This run uses the IHP SG13G2 PDK with a modified .lib file. The gates' delay, capacitance and power values were changed, so the results differ from those of the original IHP SG13G2. The other PDK files (.lef, .gds, wire RC) are unchanged.

===== config.mk =====
export PLATFORM = ihp-sg13g2
export DESIGN_NAME = xpar_arb
export DESIGN_NICKNAME = d
export VERILOG_FILES = /design/src/rtl/xpar_arb_pkg.sv /design/src/rtl/xpar_arb_xrr_pick.sv /design/src/rtl/xpar_arb.sv
export SDC_FILE = /design/constraint.sdc
export NUM_CORES = 1
export LEC_CHECK = 0
export BUFFER_PORTS_ARGS = -buffer_cell sg13g2_buf_4
export CORE_UTILIZATION = 35
export CTS_BUF_LIST = sg13g2_buf_2 sg13g2_buf_4 sg13g2_buf_8
export CTS_CLUSTER_SIZE = 7
export DETAILED_ROUTE_END_ITERATION = 16
export GPL_ROUTABILITY_DRIVEN = 0
export LIB_FILES = /design/modified/sg13g2_stdcell_typ_1p20V_25C.lib
export PLACE_DENSITY = 0.6
export SYNTH_ARGS = -nofsm -noshare
export SYNTH_HDL_FRONTEND = slang
export SYNTH_SLANG_ARGS = --single-unit

===== constraint.sdc =====
create_clock -name clk -period 1.55 [get_ports clk]
set_input_delay 0.0775 -clock clk [delete_from_list [all_inputs] [get_ports clk]]
set_output_delay 0.0775 -clock clk [all_outputs]
set_load 0.05 [all_outputs]

===== src/rtl/xpar_arb_pkg.sv =====
// xpar_arb_pkg: shared state encoding and sizing helpers for the parallel-interface arbiter
package xpar_arb_pkg;
  typedef enum logic [1:0] {
    XPAR_IDLE   = 2'd0,
    XPAR_ACCESS = 2'd1,
    XPAR_ACK    = 2'd2
  } xpar_state_t;
  localparam int XPAR_ADDR_W = 13;
  localparam int XPAR_PADDR_W = XPAR_ADDR_W - 1;
  function automatic int idx_w(input int n);
    return (n > 2) ? $clog2(n) : 1;
  endfunction
endpackage


===== src/rtl/xpar_arb_xrr_pick.sv =====
// xrr_pick: combinational round-robin selector, first request at or after ptr wins
module xrr_pick
  import xpar_arb_pkg::*;
#(
  parameter int N = 2,
  localparam int IW = idx_w(N)
) (
  input  logic [N-1:0]  req,
  input  logic [IW-1:0] ptr,
  output logic [N-1:0]  gnt,
  output logic [IW-1:0] idx,
  output logic          valid
);
  // Walk the requesters starting at ptr with wrap-around, stopping at the first one asserted
  always_comb begin
    logic [IW-1:0] j;
    gnt = '0;
    idx = '0;
    valid = 1'b0;
    j = '0;
    for (int k = 0; k < N; k++) begin
      j = IW'((int'(ptr) + k) % N);
      if (!valid && req[j]) begin
        valid = 1'b1;
        idx = j;
        gnt[j] = 1'b1;
      end
    end
  end
endmodule


===== src/rtl/xpar_arb.sv =====
// xpar_arb: round-robin arbiter and wait-state sequencer for the external parallel interface
module xpar_arb
  import xpar_arb_pkg::*;
#(
  parameter int N_REQ = 2,
  parameter int DATA_W = 32,
  parameter int PADDR_W = XPAR_PADDR_W,
  parameter int WAIT_CYC = 2
) (
  input  logic                     clk,
  input  logic                     rst,
  input  logic [N_REQ-1:0]         req,
  input  logic [N_REQ-1:0]         req_we,
  input  logic [N_REQ*PADDR_W-1:0] req_addr,
  input  logic [N_REQ*DATA_W-1:0]  req_wdata,
  output logic [N_REQ-1:0]         ack,
  output logic [DATA_W-1:0]        rdata,
  output logic [N_REQ-1:0]         grant,
  output logic                     busy,
  output logic [PADDR_W-1:0]       par_addr,
  input  logic [DATA_W-1:0]        par_in,
  output logic                     par_re,
  output logic [DATA_W-1:0]        par_out,
  output logic                     par_we
);
  localparam int IW = idx_w(N_REQ);
  xpar_state_t   state;
  logic [IW-1:0] ptr, g_idx, pick_idx;
  logic [N_REQ-1:0] pick_gnt;
  logic          pick_valid;
  logic [3:0]    cnt;
  xrr_pick #(.N(N_REQ)) u_pick (
    .req   (req),
    .ptr   (ptr),
    .gnt   (pick_gnt),
    .idx   (pick_idx),
    .valid (pick_valid)
  );
  // One access at a time: latch the winner, hold the strobe WAIT_CYC+1 cycles, then pulse ack
  always_ff @(posedge clk or negedge rst) begin
    if (!rst) begin
      state <= XPAR_IDLE;
      ptr <= '0;
      g_idx <= '0;
      cnt <= '0;
      ack <= '0;
      rdata <= '0;
      grant <= '0;
      busy <= 1'b0;
      par_addr <= '0;
      par_re <= 1'b0;
      par_out <= '0;
      par_we <= 1'b0;
    end else begin
      case (state)
        XPAR_IDLE: if (pick_valid) begin
          state <= XPAR_ACCESS;
          grant <= pick_gnt;
          g_idx <= pick_idx;
          busy <= 1'b1;
          cnt <= 4'(WAIT_CYC);
          par_addr <= req_addr[int'(pick_idx)*PADDR_W +: PADDR_W];
          par_out <= req_wdata[int'(pick_idx)*DATA_W +: DATA_W];
          par_we <= req_we[pick_idx];
          par_re <= ~req_we[pick_idx];
        end
        XPAR_ACCESS: if (cnt == 4'd0) begin
          state <= XPAR_ACK;
          par_re <= 1'b0;
          par_we <= 1'b0;
          ack <= grant;
          if (par_re) rdata <= par_in;
        end else begin
          cnt <= cnt - 4'd1;
        end
        XPAR_ACK: begin
          state <= XPAR_IDLE;
          ack <= '0;
          grant <= '0;
          busy <= 1'b0;
          ptr <= (g_idx == IW'(N_REQ - 1)) ? '0 : g_idx + 1'b1;
        end
        default: state <= XPAR_IDLE;
      endcase
    end
  end
endmodule

===== ihp-sg13g2_excerpts/config.mk =====
# Excerpt of ihp-sg13g2/config.mk
# A value set with ?= is a default, which the design's own settings replace.
export DONT_USE_CELLS += \
sg13g2_lgcp_1 \
sg13g2_sighold \
sg13g2_slgcp_1 \
sg13g2_dfrbp_2
export MIN_ROUTING_LAYER    ?= Metal2
export MAX_ROUTING_LAYER    ?= Metal5

===== ihp-sg13g2_excerpts/tech.lef =====
# Excerpt of ihp-sg13g2/lef/sg13g2_tech.lef
LAYER Metal1
  TYPE ROUTING ;
  DIRECTION HORIZONTAL ;
  PITCH 0.42 ;
  WIDTH 0.16 ;
END Metal1
LAYER Metal2
  TYPE ROUTING ;
  DIRECTION VERTICAL ;
  PITCH 0.48 ;
  WIDTH 0.20 ;
END Metal2
LAYER Metal3
  TYPE ROUTING ;
  DIRECTION HORIZONTAL ;
  PITCH 0.42 ;
  WIDTH 0.20 ;
END Metal3
LAYER Metal4
  TYPE ROUTING ;
  DIRECTION VERTICAL ;
  PITCH 0.48 ;
  WIDTH 0.20 ;
END Metal4
LAYER Metal5
  TYPE ROUTING ;
  DIRECTION HORIZONTAL ;
  PITCH 0.42 ;
  WIDTH 0.20 ;
END Metal5
# Excerpt of ihp-sg13g2/lef/sg13g2_stdcell.lef
SITE CoreSite
  CLASS CORE ;
  SIZE 0.48 BY 3.78 ;
END CoreSite

===== ihp-sg13g2_excerpts/setRC.tcl =====
# Excerpt of ihp-sg13g2/setRC.tcl
# Resistance in kohm and capacitance in pF, per um of wire. Final timing uses extracted values instead.
set_layer_rc -layer Metal2 -resistance 2.53519E-03 -capacitance 1.69121E-04
set_layer_rc -layer Metal3 -resistance 1.54329E-03 -capacitance 1.82832E-04
set_layer_rc -layer Metal4 -resistance 6.31424E-04 -capacitance 1.66454E-04
set_layer_rc -layer Metal5 -resistance 6.84051E-04 -capacitance 8.57431E-05
set_wire_rc -signal -resistance 2.07259E-03 -capacitance 1.73072E-04
set_wire_rc -clock -resistance 2.48603E-03 -capacitance 1.44812E-04

===== ihp-sg13g2_excerpts/modified/cells.lib =====
/* modified .lib: these are not the original PDK's values */
/* Excerpt of the modified library that the flow read. It holds, for a selection of cell families,
   the type with the most total area after synthesis of the first run. Some cells of the worst setup
   path after layout of the first run are included. Delay tables are given for some arcs of that
   path, cut to the rows and columns near its slews and loads. Where several tables fit an arc's
   edges, the slowest sets its delay; tables that set no delay on this path are left out. The other
   tables are samples, cut to their first index points. Other cells, attributes and tables are
   omitted. */
/* /design/modified/sg13g2_stdcell_typ_1p20V_25C.lib (modified) */
library (sg13g2_stdcell_typ_1p20V_25C) {
  delay_model : table_lookup;
  capacitive_load_unit (1,pf);
  leakage_power_unit : "1pW";
  time_unit : "1ns";
  voltage_unit : "1V";
  nom_voltage : 1.2;
  power_lut_template (POWER_7x7ds1) {
    variable_1 : input_transition_time;
    variable_2 : total_output_net_capacitance;
  }
  lu_table_template (TIMING_DELAY_7x7ds1) {
    variable_1 : input_net_transition;
    variable_2 : total_output_net_capacitance;
  }
  power_lut_template (passive_POWER_7x1ds1) {
    variable_1 : input_transition_time;
  }
  cell (sg13g2_a21o_1) {
    area : 12.7008;
    cell_leakage_power : 85.4798;
    pin (X) {
      direction : "output";
      function : "((A1*A2)+B1)";
      timing () {
        related_pin : "A1";
        timing_sense : positive_unate;
        timing_type : combinational;
        cell_rise (TIMING_DELAY_7x7ds1) {
          index_1 ("0.0186, 0.0966");
          index_2 ("0.001, 0.0234, 0.039");
          values ( \
            "0.115499, 0.216588, 0.279526", \
            "0.166799, 0.268066, 0.330975" \
          );
        }
      }
    }
    pin (A1) {
      direction : "input";
      capacitance : 0.00315239;
      rise_capacitance : 0.00314358;
      fall_capacitance : 0.00316122;
    }
    pin (A2) {
      direction : "input";
      capacitance : 0.00325651;
      rise_capacitance : 0.00330761;
      fall_capacitance : 0.0032054;
    }
    pin (B1) {
      direction : "input";
      capacitance : 0.00305269;
      rise_capacitance : 0.00312731;
      fall_capacitance : 0.00297808;
    }
  }
  cell (sg13g2_and2_1) {
    area : 9.072;
    cell_leakage_power : 75.6855;
    pin (X) {
      direction : "output";
      function : "(A*B)";
      timing () {
        related_pin : "A";
        timing_sense : positive_unate;
        timing_type : combinational;
        cell_rise (TIMING_DELAY_7x7ds1) {
          index_1 ("0.0186, 0.0966");
          index_2 ("0.001, 0.0234, 0.039");
          values ( \
            "0.0928165, 0.189115, 0.250299", \
            "0.137882, 0.235543, 0.296621" \
          );
        }
      }
    }
    pin (A) {
      direction : "input";
      capacitance : 0.0032799;
      rise_capacitance : 0.00328224;
      fall_capacitance : 0.00327755;
    }
    pin (B) {
      direction : "input";
      capacitance : 0.00327159;
      rise_capacitance : 0.00334045;
      fall_capacitance : 0.00320273;
    }
  }
  cell (sg13g2_buf_1) {
    area : 7.2576;
    pin (X) {
      direction : "output";
      function : "A";
      timing () {
        related_pin : "A";
        timing_sense : positive_unate;
        timing_type : combinational;
        cell_fall (TIMING_DELAY_7x7ds1) {
          index_1 ("0.0966, 0.174, 0.3294");
          index_2 ("0.039, 0.0648");
          values ( \
            "0.150522, 0.199346", \
            "0.168744, 0.217698", \
            "0.195119, 0.244128" \
          );
        }
      }
    }
    pin (A) {
      direction : "input";
      capacitance : 0.00217285;
      rise_capacitance : 0.00220102;
      fall_capacitance : 0.00214469;
    }
  }
  cell (sg13g2_buf_8) {
    area : 23.5872;
    cell_leakage_power : 277.076;
    pin (X) {
      direction : "output";
      function : "A";
      internal_power () {
        related_pin : "A";
        rise_power (POWER_7x7ds1) {
          index_1 ("0.0186, 0.0966");
          index_2 ("0.001, 0.1872");
          values ( \
            "0.0465016, 0.0518199", \
            "0.0455855, 0.0492656" \
          );
        }
      }
    }
    pin (A) {
      direction : "input";
      capacitance : 0.00822315;
      rise_capacitance : 0.0083605;
      fall_capacitance : 0.00808581;
    }
  }
  cell (sg13g2_dfrbpq_1) {
    area : 48.9888;
    cell_leakage_power : 214.417;
    pin (Q) {
      direction : "output";
      function : "IQ";
      timing () {
        related_pin : "CLK";
        timing_sense : non_unate;
        timing_type : rising_edge;
        cell_fall (TIMING_DELAY_7x7ds1) {
          index_1 ("0.0186, 0.0966, 0.174");
          index_2 ("0.0234, 0.039, 0.0648");
          values ( \
            "0.161021, 0.187673, 0.231661", \
            "0.190077, 0.216834, 0.2608", \
            "0.209522, 0.236251, 0.280202" \
          );
        }
      }
    }
    pin (CLK) {
      direction : "input";
      capacitance : 0.00315744;
      rise_capacitance : 0.00338506;
      fall_capacitance : 0.00289187;
      internal_power () {
        rise_power (passive_POWER_7x1ds1) {
          index_1 ("0.0186, 0.0966");
          values ( \
            "0.0142504, 0.013752" \
          );
        }
      }
    }
    pin (D) {
      direction : "input";
      capacitance : 0.00161837;
      rise_capacitance : 0.00160686;
      fall_capacitance : 0.00162988;
    }
    pin (RESET_B) {
      direction : "input";
      capacitance : 0.00579879;
      rise_capacitance : 0.00581011;
      fall_capacitance : 0.00578935;
    }
    ff (IQ,IQN) {
      clear : "RESET_B'";
      clocked_on : "CLK";
      next_state : "D";
    }
  }
  cell (sg13g2_inv_1) {
    area : 5.4432;
    cell_leakage_power : 34.6518;
    pin (Y) {
      direction : "output";
      function : "!(A)";
    }
    pin (A) {
      direction : "input";
      capacitance : 0.00332624;
      rise_capacitance : 0.00338627;
      fall_capacitance : 0.00326622;
    }
  }
  cell (sg13g2_inv_2) {
    area : 7.2576;
    pin (Y) {
      direction : "output";
      function : "!(A)";
      timing () {
        related_pin : "A";
        timing_sense : negative_unate;
        timing_type : combinational;
        cell_rise (TIMING_DELAY_7x7ds1) {
          index_1 ("0.0966, 0.174");
          index_2 ("0.001, 0.0468, 0.078");
          values ( \
            "0.0279407, 0.105174, 0.142509", \
            "0.034301, 0.132887, 0.174702" \
          );
        }
      }
    }
    pin (A) {
      direction : "input";
      capacitance : 0.00658286;
      rise_capacitance : 0.00670062;
      fall_capacitance : 0.00646509;
    }
  }
  cell (sg13g2_mux2_1) {
    area : 18.144;
    cell_leakage_power : 98.5356;
    pin (X) {
      direction : "output";
      function : "(!S*A0)+(S*A1)";
      timing () {
        related_pin : "S";
        timing_sense : negative_unate;
        timing_type : combinational;
        when : "(A0 * !A1)";
        cell_rise (TIMING_DELAY_7x7ds1) {
          index_1 ("0.0966, 0.174");
          index_2 ("0.001, 0.0234, 0.039");
          values ( \
            "0.147374, 0.216027, 0.259287", \
            "0.167877, 0.236504, 0.279686" \
          );
        }
      }
      internal_power () {
        related_pin : "S";
        rise_power (POWER_7x7ds1) {
          index_1 ("0.0186, 0.0966");
          index_2 ("0.001, 0.0234");
          values ( \
            "0.0139782, 0.0145643", \
            "0.0138376, 0.014394" \
          );
        }
      }
    }
    pin (A0) {
      direction : "input";
      capacitance : 0.00344788;
      rise_capacitance : 0.00350053;
      fall_capacitance : 0.00339522;
    }
    pin (A1) {
      direction : "input";
      capacitance : 0.00357692;
      rise_capacitance : 0.00362936;
      fall_capacitance : 0.00352448;
    }
    pin (S) {
      direction : "input";
      capacitance : 0.00626238;
      rise_capacitance : 0.00631977;
      fall_capacitance : 0.006205;
    }
  }
  cell (sg13g2_nand2_2) {
    area : 10.8864;
    pin (Y) {
      direction : "output";
      function : "!(A*B)";
      timing () {
        related_pin : "B";
        timing_sense : negative_unate;
        timing_type : combinational;
        cell_fall (TIMING_DELAY_7x7ds1) {
          index_1 ("0.0186, 0.0966, 0.174, 0.3294");
          index_2 ("0.001, 0.0468");
          values ( \
            "0.0251548, 0.0998887", \
            "0.0430166, 0.127615", \
            "0.0530447, 0.151277", \
            "0.0655783, 0.190126" \
          );
        }
      }
    }
    pin (A) {
      direction : "input";
      capacitance : 0.00531204;
      rise_capacitance : 0.00540001;
      fall_capacitance : 0.00522408;
    }
    pin (B) {
      direction : "input";
      capacitance : 0.00542747;
      rise_capacitance : 0.00565469;
      fall_capacitance : 0.00520025;
    }
  }
  cell (sg13g2_nand3_1) {
    area : 9.072;
    cell_leakage_power : 61.9012;
    pin (Y) {
      direction : "output";
      function : "!(A*B*C)";
    }
    pin (A) {
      direction : "input";
      capacitance : 0.00273578;
      rise_capacitance : 0.00276995;
      fall_capacitance : 0.00270161;
    }
    pin (B) {
      direction : "input";
      capacitance : 0.00285902;
      rise_capacitance : 0.00295916;
      fall_capacitance : 0.00275887;
    }
    pin (C) {
      direction : "input";
      capacitance : 0.00283021;
      rise_capacitance : 0.00294524;
      fall_capacitance : 0.00271519;
    }
  }
  cell (sg13g2_nor2_1) {
    area : 7.2576;
    cell_leakage_power : 35.6571;
    pin (Y) {
      direction : "output";
      function : "!(A+B)";
    }
    pin (A) {
      direction : "input";
      capacitance : 0.00301027;
      rise_capacitance : 0.00298206;
      fall_capacitance : 0.00303849;
    }
    pin (B) {
      direction : "input";
      capacitance : 0.00288987;
      rise_capacitance : 0.00296284;
      fall_capacitance : 0.00281689;
    }
  }
  cell (sg13g2_nor4_2) {
    area : 21.7728;
    pin (Y) {
      direction : "output";
      function : "!(A+B+C+D)";
      timing () {
        related_pin : "A";
        timing_sense : negative_unate;
        timing_type : combinational;
        cell_rise (TIMING_DELAY_7x7ds1) {
          index_1 ("0.0186, 0.0966");
          index_2 ("0.001, 0.0468");
          values ( \
            "0.153462, 0.532837", \
            "0.188591, 0.568726" \
          );
        }
      }
    }
    pin (A) {
      direction : "input";
      capacitance : 0.00570129;
      rise_capacitance : 0.00563543;
      fall_capacitance : 0.00576715;
    }
    pin (B) {
      direction : "input";
      capacitance : 0.00565999;
      rise_capacitance : 0.00564281;
      fall_capacitance : 0.00567715;
    }
    pin (C) {
      direction : "input";
      capacitance : 0.00561534;
      rise_capacitance : 0.00564315;
      fall_capacitance : 0.00558753;
    }
    pin (D) {
      direction : "input";
      capacitance : 0.00547863;
      rise_capacitance : 0.00566149;
      fall_capacitance : 0.00529577;
    }
  }
  cell (sg13g2_o21ai_1) {
    area : 9.072;
    cell_leakage_power : 87.3816;
    pin (Y) {
      direction : "output";
      function : "!((A1+A2)*B1)";
      timing () {
        related_pin : "A1";
        timing_sense : negative_unate;
        timing_type : combinational;
        cell_rise (TIMING_DELAY_7x7ds1) {
          index_1 ("0.0186, 0.0966");
          index_2 ("0.001, 0.0234, 0.039");
          values ( \
            "0.0815466, 0.272825, 0.4038", \
            "0.116325, 0.312359, 0.44368" \
          );
        }
      }
    }
    pin (A1) {
      direction : "input";
      capacitance : 0.00380985;
      rise_capacitance : 0.00391452;
      fall_capacitance : 0.00370518;
    }
    pin (A2) {
      direction : "input";
      capacitance : 0.00377488;
      rise_capacitance : 0.00398612;
      fall_capacitance : 0.00356364;
    }
    pin (B1) {
      direction : "input";
      capacitance : 0.00362688;
      rise_capacitance : 0.00372857;
      fall_capacitance : 0.00352519;
    }
  }
  cell (sg13g2_or4_2) {
    area : 16.3296;
    cell_leakage_power : 113.957;
    pin (X) {
      direction : "output";
      function : "(A+B+C+D)";
      timing () {
        related_pin : "A";
        timing_sense : positive_unate;
        timing_type : combinational;
        cell_rise (TIMING_DELAY_7x7ds1) {
          index_1 ("0.0186, 0.0966");
          index_2 ("0.001, 0.0468, 0.078");
          values ( \
            "0.0707206, 0.139537, 0.179901", \
            "0.11202, 0.181064, 0.221394" \
          );
        }
      }
    }
    pin (A) {
      direction : "input";
      capacitance : 0.00264496;
      rise_capacitance : 0.00265596;
      fall_capacitance : 0.00263395;
    }
    pin (B) {
      direction : "input";
      capacitance : 0.00256998;
      rise_capacitance : 0.00260306;
      fall_capacitance : 0.00253691;
    }
    pin (C) {
      direction : "input";
      capacitance : 0.0025374;
      rise_capacitance : 0.00258759;
      fall_capacitance : 0.00248722;
    }
    pin (D) {
      direction : "input";
      capacitance : 0.0024494;
      rise_capacitance : 0.00255769;
      fall_capacitance : 0.00234113;
    }
  }
  cell (sg13g2_xor2_1) {
    area : 14.5152;
    cell_leakage_power : 140.461;
    pin (X) {
      direction : "output";
      function : "(A^B)";
      timing () {
        related_pin : "A";
        timing_sense : non_unate;
        timing_type : combinational;
        cell_rise (TIMING_DELAY_7x7ds1) {
          index_1 ("0.0186, 0.0966");
          index_2 ("0.001, 0.0234, 0.039");
          values ( \
            "0.04933, 0.16016, 0.236068", \
            "0.0733653, 0.187964, 0.264119" \
          );
        }
      }
    }
    pin (A) {
      direction : "input";
      capacitance : 0.00626234;
      rise_capacitance : 0.00633688;
      fall_capacitance : 0.0061878;
    }
    pin (B) {
      direction : "input";
      capacitance : 0.00559781;
      rise_capacitance : 0.00568628;
      fall_capacitance : 0.00550935;
    }
  }
}

Results with the modified .lib:
== The excerpt's cells in the synthesized netlist of the first run ==
Cells by type
  dfrbpq_1: number 91, area of all instances 4458.0 um^2
  mux2_1: number 120, area of all instances 2177.3 um^2
  buf_8: number 7, area of all instances 165.1 um^2
  o21ai_1: number 10, area of all instances 90.7 um^2
  nand3_1: number 5, area of all instances 45.4 um^2
  inv_1: number 7, area of all instances 38.1 um^2
  nor2_1: number 5, area of all instances 36.3 um^2
  a21o_1: number 2, area of all instances 25.4 um^2
  nand2_2: number 2, area of all instances 21.8 um^2
  nor4_2: number 1, area of all instances 21.8 um^2
  and2_1: number 2, area of all instances 18.1 um^2
  or4_2: number 1, area of all instances 16.3 um^2
  buf_1: number 2, area of all instances 14.5 um^2
  xor2_1: number 1, area of all instances 14.5 um^2
  inv_2: number 1, area of all instances 7.3 um^2
  types not in the excerpt (12): number 28, area of all instances 292.0 um^2
  total: number 285, area of all instances 7442.6 um^2

== Cell delays on the worst setup path of the routed design of the first run ==
Loads are pin plus wire capacitance. Wire resistance can move a delay away from a plain table lookup.
Launch
  path kind: reg2reg
  launch clock arrival: 0.1813 ns
Arc by arc
  dfrbpq_1: timing arc CLK->Q, transitions rise->fall, input wire delay 0.0000 ns, input transition 0.0247 ns, fanout 7, output load 0.0347 pF, cell delay 0.1826 ns
  nor4_2: timing arc A->Y, transitions fall->rise, input wire delay 0.0001 ns, input transition 0.0859 ns, fanout 2, output load 0.0151 pF, cell delay 0.3006 ns
  nand2_2: timing arc B->Y, transitions rise->fall, input wire delay 0.0002 ns, input transition 0.2521 ns, fanout 7, output load 0.0328 pF, cell delay 0.1363 ns
  inv_2: timing arc A->Y, transitions fall->rise, input wire delay 0.0005 ns, input transition 0.1033 ns, fanout 2, output load 0.0094 pF, cell delay 0.0430 ns
  nand2_2: timing arc B->Y, transitions rise->fall, input wire delay 0.0000 ns, input transition 0.0334 ns, fanout 7, output load 0.0403 pF, cell delay 0.0939 ns
  buf_1: timing arc A->X, transitions fall->fall, input wire delay 0.0005 ns, input transition 0.0990 ns, fanout 8, output load 0.0614 pF, cell delay 0.1927 ns
  mux2_1: timing arc S->X, transitions fall->rise, input wire delay 0.0011 ns, input transition 0.1645 ns, fanout 1, output load 0.0044 pF, cell delay 0.1758 ns
End of the path
  arrival: 1.3087 ns
  required time: 1.6481 ns
  slack: 0.3394 ns

Results with the modified .lib:
==> out/summary.log, run 1 <==
INFO  clock_network  clock_path_buffers=2
INFO  worst_setup_path worstSetupEndpoint=rdata[23]$_DFFE_PN0P_
INFO  routing        detailroute.via_count=2885
INFO  worst_setup_path setup.worst_path.end_class=flop
INFO  clock_network  clock_latency=0.19ns
INFO  synthesis      postSynthCellCount=285
INFO  outcome        outcome=complete, but fails checks
INFO  clock_network  worst_setup_hold_path_clk_slew=0.03ns
INFO  finish         drive_above_1_share=44.2%
INFO  timing         achievable-frequency=0.826GHz
INFO  worst_setup_path critPathRequiredTime=1.65ns
INFO  finish         multi_input_comb_area=2690squm
INFO  floorplanning  floorplan.core_area=20900squm
INFO  power_and_ir_drop ir_drop=26.5mV
INFO  power_and_ir_drop power.share.switching=27.5%
INFO  worst_setup_path timing.critical_path.from_type=flop
INFO  clock_network  cts_repair_resize_count=0
INFO  clock_network  postCtsHoldBufs=0
INFO  synthesis      syn_nets=411
INFO  worst_setup_path setup.reg_to_reg.worst_slack=0.34ns
INFO  grt            grt.overflow.total=0
INFO  power_and_ir_drop p_total=14.2mW
INFO  grt            first_pass_grt_wire_length=25700microns
INFO  routing        ant_nets=0
INFO  timing         setup-tns-final=0ns
INFO  clock_network  cts_num_sinks=91
INFO  synthesis      yosys.cell_types.count=27
INFO  placed_design  dpl.cell_count=514
INFO  floorplanning  die-area=32700squm
INFO  finish         antenna_cells=0
INFO  power_and_ir_drop leakage=303nW
INFO  worst_setup_path critical_path.max_fanout=8
INFO  finish         post-route-util=52.2%
INFO  worst_setup_path rr_endpoint=rdata[23]$_DFFE_PN0P_
INFO  clock_network  cts_root_buf=buf_8
INFO  routing        vias_per_cell=5.38
INFO  finish         layout-area-overhead-vs-synth=46.6%
INFO  synthesis      ys_seq_elements=91
INFO  floorplanning  placementRows=38
INFO  worst_setup_path r2r-start=cnt[1]$_DFFE_PN0P_
INFO  floorplanning  design.portCount=209
INFO  clock_network  inserted_clock_buffers=17
INFO  timing         timing.max_slew.rel_slack=89.9%
INFO  placed_design  place_worst_setup_slack=0.327ns
INFO  synthesis      mappedNetlistArea=7440squm
INFO  finish         count_of_non_filler_cells_in_the_finished_layout=536
INFO  timing         report.final.hold_viol_count=0
INFO  floorplanning  die-height=181microns
INFO  floorplanning  floorplan.initialDensity=35.6%
INFO  routing        wire_per_inst=32.3microns
INFO  timing         finalCritPeriodShare=78.1%
INFO  finish         stdcell_area=10900squm
INFO  synthesis      ys.warnings.count=1
INFO  worst_hold_path min_path_type=in2async
INFO  grt            vias_in_the_first_global_route=3344
INFO  run            max_cap_violations=0
INFO  power_and_ir_drop power.clock.fraction=11.6%
INFO  timing         final_setup_violations=0
INFO  timing         holdWs=0.0595ns
INFO  grt            grt_antenna_before_repair=0
INFO  timing         finalCriticalPeriod=1.21ns
INFO  finish         final_net_count=659
INFO  timing         tightest_slew=0.252ns
INFO  power_and_ir_drop power.share.sequential=46.7%
INFO  worst_setup_path worst-setup-path-type=reg2reg
INFO  placed_design  port-buffer-count=208
INFO  worst_setup_path setup.worst_path.start=cnt[1]$_DFFE_PN0P_
INFO  timing         timing_max_transition_violations_final=0
INFO  routing        dr.first_iter.drc_count=109
INFO  outcome        violations_in_the_final_reports=max-fanout violations
INFO  floorplanning  tapCellCount=0
INFO  routing        drtPass1Iterations=4
INFO  timing         clock_skew_after_layout=0.00860ns
INFO  floorplanning  die_boundary_width=181microns
INFO  timing         final_critical_path_setup_slack=0.339ns
INFO  timing         grt_setup_unrepaired=no
INFO  synthesis      syn_avg_cell_area=26.1squm
INFO  finish         regArea=4460squm
INFO  clock_network  cts_tree=built
INFO  synthesis      synth.yosys.seq_area_share=59.9%
INFO  worst_setup_path critical_path_arrival=1.31ns
INFO  clock_network  cts-htree-levels=4
INFO  grt            global_route.usage.total=7.17%
INFO  routing        drc=0
INFO  placed_design  place.detailed.hpwl=14600microns
INFO  power_and_ir_drop internal_power_summed_over_all_cells=10.3mW
INFO  grt            grt_max_degree=17
INFO  finish         final.fill_count=1135
INFO  clock_network  postCtsSetupRepairBufs=0
INFO  power_and_ir_drop cellPowerDensity=1300nW/um^2
INFO  placed_design  dpl_cell_area=10500squm
INFO  power_and_ir_drop p_switching=3.90mW
INFO  timing         fanout_violations=1
INFO  worst_setup_path timing.reg2reg.worst_path_depth=6
INFO  power_and_ir_drop comb_power_share=41.7%
INFO  routing        drt-total-wl=17300microns
final cells by class:
type,instances,area share [%]
multi-input cells,171,24.7
inverters,8,0.416
clock buffers,17,3.68
flip-flops and latches,91,40.9
clock inverters,5,0.250
repair buffers,244,30.1
cells in the final DEF, fill, tap and decap left out, types with 3 or more instances in the layout:
cell,n
buf_1,32
buf_2,4
buf_4,208
buf_8,17
dfrbpq_1,91
inv_1,12
mux2_1,120
nand2_1,5
nand2b_1,4
nand3_1,5
nor2_1,5
nor3_1,3
o21ai_1,10
critical path, cell delays in order, from the launching register on:
cell and delay (ns):
dfrbpq_1 0.18, nor4_2 0.30, nand2_2 0.14, inv_2 0.04, nand2_2 0.09, buf_1 0.19, mux2_1 0.18
cells in the mapped netlist (all sizes together):
master	number	share of area, %
dfrbpq	91	60
nor4	2	0.44
inv	8	0.61
a21oi	2	0.24
mux2	122	30
a22oi	2	0.29
nor3	3	0.37
o21ai	10	1.2
xor2	1	0.20
or2	1	0.12
nand2	7	0.78
nor2	5	0.49
nand3	5	0.61
nor2b	2	0.29
buf	15	3.4
a21o	2	0.34
nand2b	4	0.49
or4	1	0.22
and2	2	0.24
layer usage:
layer	global-route usage [%]	wire, microns	vias to the layer above
Metal3	10.3	6810	22
Metal1	-	-	1583
Metal4	0	169	0
Metal2	19.4	10300	1280
Metal5	0	0	-
registers in the layout, indices dropped and copies added (netlist names):
name	flops
ack	2
busy	1
cnt	4
g_idx	1
grant	2
par_addr	12
par_out	32
par_re	1
par_we	1
ptr	1
rdata	32
state	2
power by group through the flow:
stage / Sequential [mW] / Clock [mW] / Combinational, mW
after detailed placement: 6.67 / 0 / 5.96
after CTS: 6.64 / 1.68 / 5.98
after global placement: 6.66 / 0 / 5.94
after global routing: 6.73 / 1.76 / 6.16
final: 6.62 / 1.65 / 5.91
after floorplan: 8.30 / 0 / 2.23
worst min-delay path by stage:
stage	slack, ns	start	cells past startpoint	endpoint
finish	0.06	rst	1	busy$_DFFE_PN0P_
CTS	0.05	rst	1	busy$_DFFE_PN0P_
floorplan	0.15	rst	0	ack[0]$_DFFE_PN0P_
global route	0.02	par_in[17]	2	rdata[17]$_DFFE_PN0P_
detailed placement	0.23	ack[1]$_DFFE_PN0P_	2	ack[1]$_DFFE_PN0P_
global placement	0.23	ack[1]$_DFFE_PN0P_	2	ack[1]$_DFFE_PN0P_
cells by family after synthesis:
kind of cell / count (synthesis) / synth area share [%]
mux: 122 / 29.8
flops: 91 / 59.9
simple gates: 32 / 4.05
buf+inv: 23 / 3.97
compound gates: 16 / 2.10
xor+xnor: 1 / 0.195
No activity file was read; power rests on OpenSTA's default activity.
==> inputs of run 2 (changes only) <==
- clock period: 1.55 -> 1.2 ns (I/O delays scaled with it)
Results with the modified .lib:
==> run 2 against run 1 <==
Compared with the run above: the run still ends with max-fanout violations unresolved; final cell count up 0.75%; non-clock buffer count increased by 4; first-iteration DRC count grew 3.7%; maximum frequency increased by 12%; clock skew shrank 0.0056 ns; worst setup slack got worse by 0.22 ns; clock-buffer cell count unchanged; routed wire length up 0.28%; critical path depth is 1 lower; combinational power up 30%; cell area grew 0.81%; flip-flop and latch count unchanged.
==> out/summary.log, run 2 (synthesis results as in run 1) <==
INFO  timing         final_critical_path_setup_slack=0.115ns
INFO  power_and_ir_drop p_total=18.4mW
INFO  routing        drc=0
INFO  clock_network  clock_latency=0.19ns
INFO  power_and_ir_drop leakage=302nW
INFO  finish         final_net_count=663
INFO  placed_design  place_worst_setup_slack=0.107ns
INFO  timing         achievable-frequency=0.921GHz
INFO  grt            grt.overflow.total=0
INFO  clock_network  postCtsHoldBufs=0
INFO  floorplanning  die-height=181microns
INFO  grt            vias_in_the_first_global_route=3429
INFO  routing        detailroute.via_count=2970
INFO  timing         clock_skew_after_layout=0.00297ns
INFO  worst_setup_path setup.reg_to_reg.worst_slack=0.11ns
INFO  timing         setup-tns-final=0ns
INFO  worst_setup_path r2r-start=state[1]$_DFFE_PN0P_
INFO  power_and_ir_drop ir_drop=29.0mV
INFO  finish         top_library_cells_by_usage_in_the_layout_fill_and_taps_aside=buf_4 (212), mux2_1 (120), dfrbpq_1 (91)
INFO  finish         final_common_cell=buf_4
INFO  floorplanning  die_boundary_width=181microns
INFO  finish         layout-area-overhead-vs-synth=47.8%
INFO  clock_network  cts_root_buf=buf_8
INFO  timing         finalCriticalPeriod=1.09ns
INFO  timing         finalCritPeriodShare=90.5%
INFO  grt            grt_antenna_before_repair=0
INFO  grt            global_route.usage.total=7.16%
INFO  worst_setup_path rr_endpoint=par_addr[5]$_DFFE_PN0P_
INFO  routing        wl_metal3=6750microns
INFO  worst_setup_path timing.critical_path.from_type=flop
INFO  routing        wire_per_inst=32.1microns
INFO  clock_network  cts-htree-levels=4
INFO  finish         biggestRegsByFlops=par_out x32, rdata x32, par_addr x12
INFO  floorplanning  floorplan.initialDensity=35.6%
INFO  floorplanning  floorplan.core_area=20900squm
INFO  worst_setup_path worst-setup-path-type=reg2reg
INFO  routing        dr.first_iter.drc_count=113
INFO  outcome        violations_in_the_final_reports=max-fanout violations
INFO  clock_network  cts_tree=built
INFO  timing         timing_max_transition_violations_final=0
INFO  timing         timing.max_slew.rel_slack=90.7%
INFO  timing         grt_setup_unrepaired=no
INFO  routing        metal4RoutedLength=171microns
INFO  grt            first_pass_grt_wire_length=25800microns
INFO  worst_setup_path critPathRequiredTime=1.29ns
INFO  clock_network  inserted_clock_buffers=17
INFO  timing         holdWs=0.0493ns
INFO  routing        drtPass1Iterations=4
INFO  worst_setup_path critical_path.max_fanout=8
INFO  worst_setup_path critical_path_arrival=1.18ns
INFO  worst_hold_path min_path_type=in2async
INFO  routing        vias_per_cell=5.50
INFO  routing        highest_layer=Metal4
INFO  routing        drt-total-wl=17300microns
INFO  outcome        outcome=complete, but fails checks
INFO  placed_design  port-buffer-count=208
INFO  routing        metal2_length=10400microns
INFO  finish         drive_above_1_share=46.3%
INFO  run            max_cap_violations=0
INFO  floorplanning  placementRows=38
INFO  worst_setup_path setup.worst_path.end_class=flop
INFO  placed_design  place.detailed.hpwl=14600microns
INFO  clock_network  worst_setup_hold_path_clk_slew=0.03ns
INFO  worst_setup_path timing.reg2reg.worst_path_depth=5
INFO  finish         antenna_cells=0
INFO  timing         fanout_violations=1
INFO  timing         report.final.hold_viol_count=0
INFO  timing         tightest_slew=0.232ns
INFO  routing        ant_nets=0
INFO  floorplanning  tapCellCount=0
INFO  clock_network  clock_path_buffers=2
INFO  clock_network  cts_repair_resize_count=0
INFO  timing         final_setup_violations=0
INFO  clock_network  postCtsSetupRepairBufs=0
INFO  floorplanning  die-area=32700squm
INFO  floorplanning  design.portCount=209
INFO  power_and_ir_drop cellPowerDensity=1670nW/um^2
INFO  clock_network  cts_num_sinks=91
INFO  grt            grt_max_degree=17
run 2: changes by cell type in the layout (fill, tap and decap cells not counted), sizes merged:
cell	before	now
buf	261	265
run 2: how the worst max path moves through the flow:
| stage | end | start | depth (start not counted) | slack, ns |
|---|---|---|---|---|
| final | par_addr[5]$_DFFE_PN0P_ | state[1]$_DFFE_PN0P_ | 5 | 0.11 |
| after global routing | par_out[5]$_DFFE_PN0P_ | state[1]$_DFFE_PN0P_ | 5 | 0.02 |
| after CTS | par_out[5]$_DFFE_PN0P_ | state[1]$_DFFE_PN0P_ | 5 | 0.10 |
| after detailed placement | par_out[5]$_DFFE_PN0P_ | state[1]$_DFFE_PN0P_ | 5 | 0.11 |
| after global placement | par_out[4]$_DFFE_PN0P_ | state[1]$_DFFE_PN0P_ | 5 | 0.15 |
| after floorplan | rdata[0]$_DFFE_PN0P_ | cnt[1]$_DFFE_PN0P_ | 6 | 0.24 |
run 2: cell type report:
class / instances / area [sq um]
Multi-Input combinational cell: 171 / 2690
Timing Repair Buffer: 248 / 3380
Sequential cell: 91 / 4460
Clock inverter: 5 / 27.2
Inverter: 8 / 45.4
Clock buffer: 17 / 401
Fill cell: 1116 / 9890
run 2: worst max-delay path, cell delays in order, from the launching register on:
cell and delay [ns]:
dfrbpq_1 0.17, nor2_1 0.12, nor2b_1 0.22, buf_2 0.15, buf_2 0.15, mux2_1 0.18
run 2: metal layers:
metal   track usage [%]  vias to the layer above
Metal1                -                     1592
Metal2             19.6                     1358
Metal3             10.1                       20
Metal4                0                        0
Metal5                0                        -
run 2: report_power, final:
part	internal [mW]	total [mW]	switching (mW)
clock	1.33	2.12	0.791
combinational	4.04	7.70	3.66
sequential	7.96	8.54	0.580
total	13.3	18.4	5.03
run 2: stage by stage:
step	cells	utilization, %	instance area [sq um]
floorplan	285	-	7440
global placement	518	50.6	10600
detailed placement	518	50.6	10600
CTS	540	52.6	11000
global route	540	52.6	11000
finish	540	52.6	11000
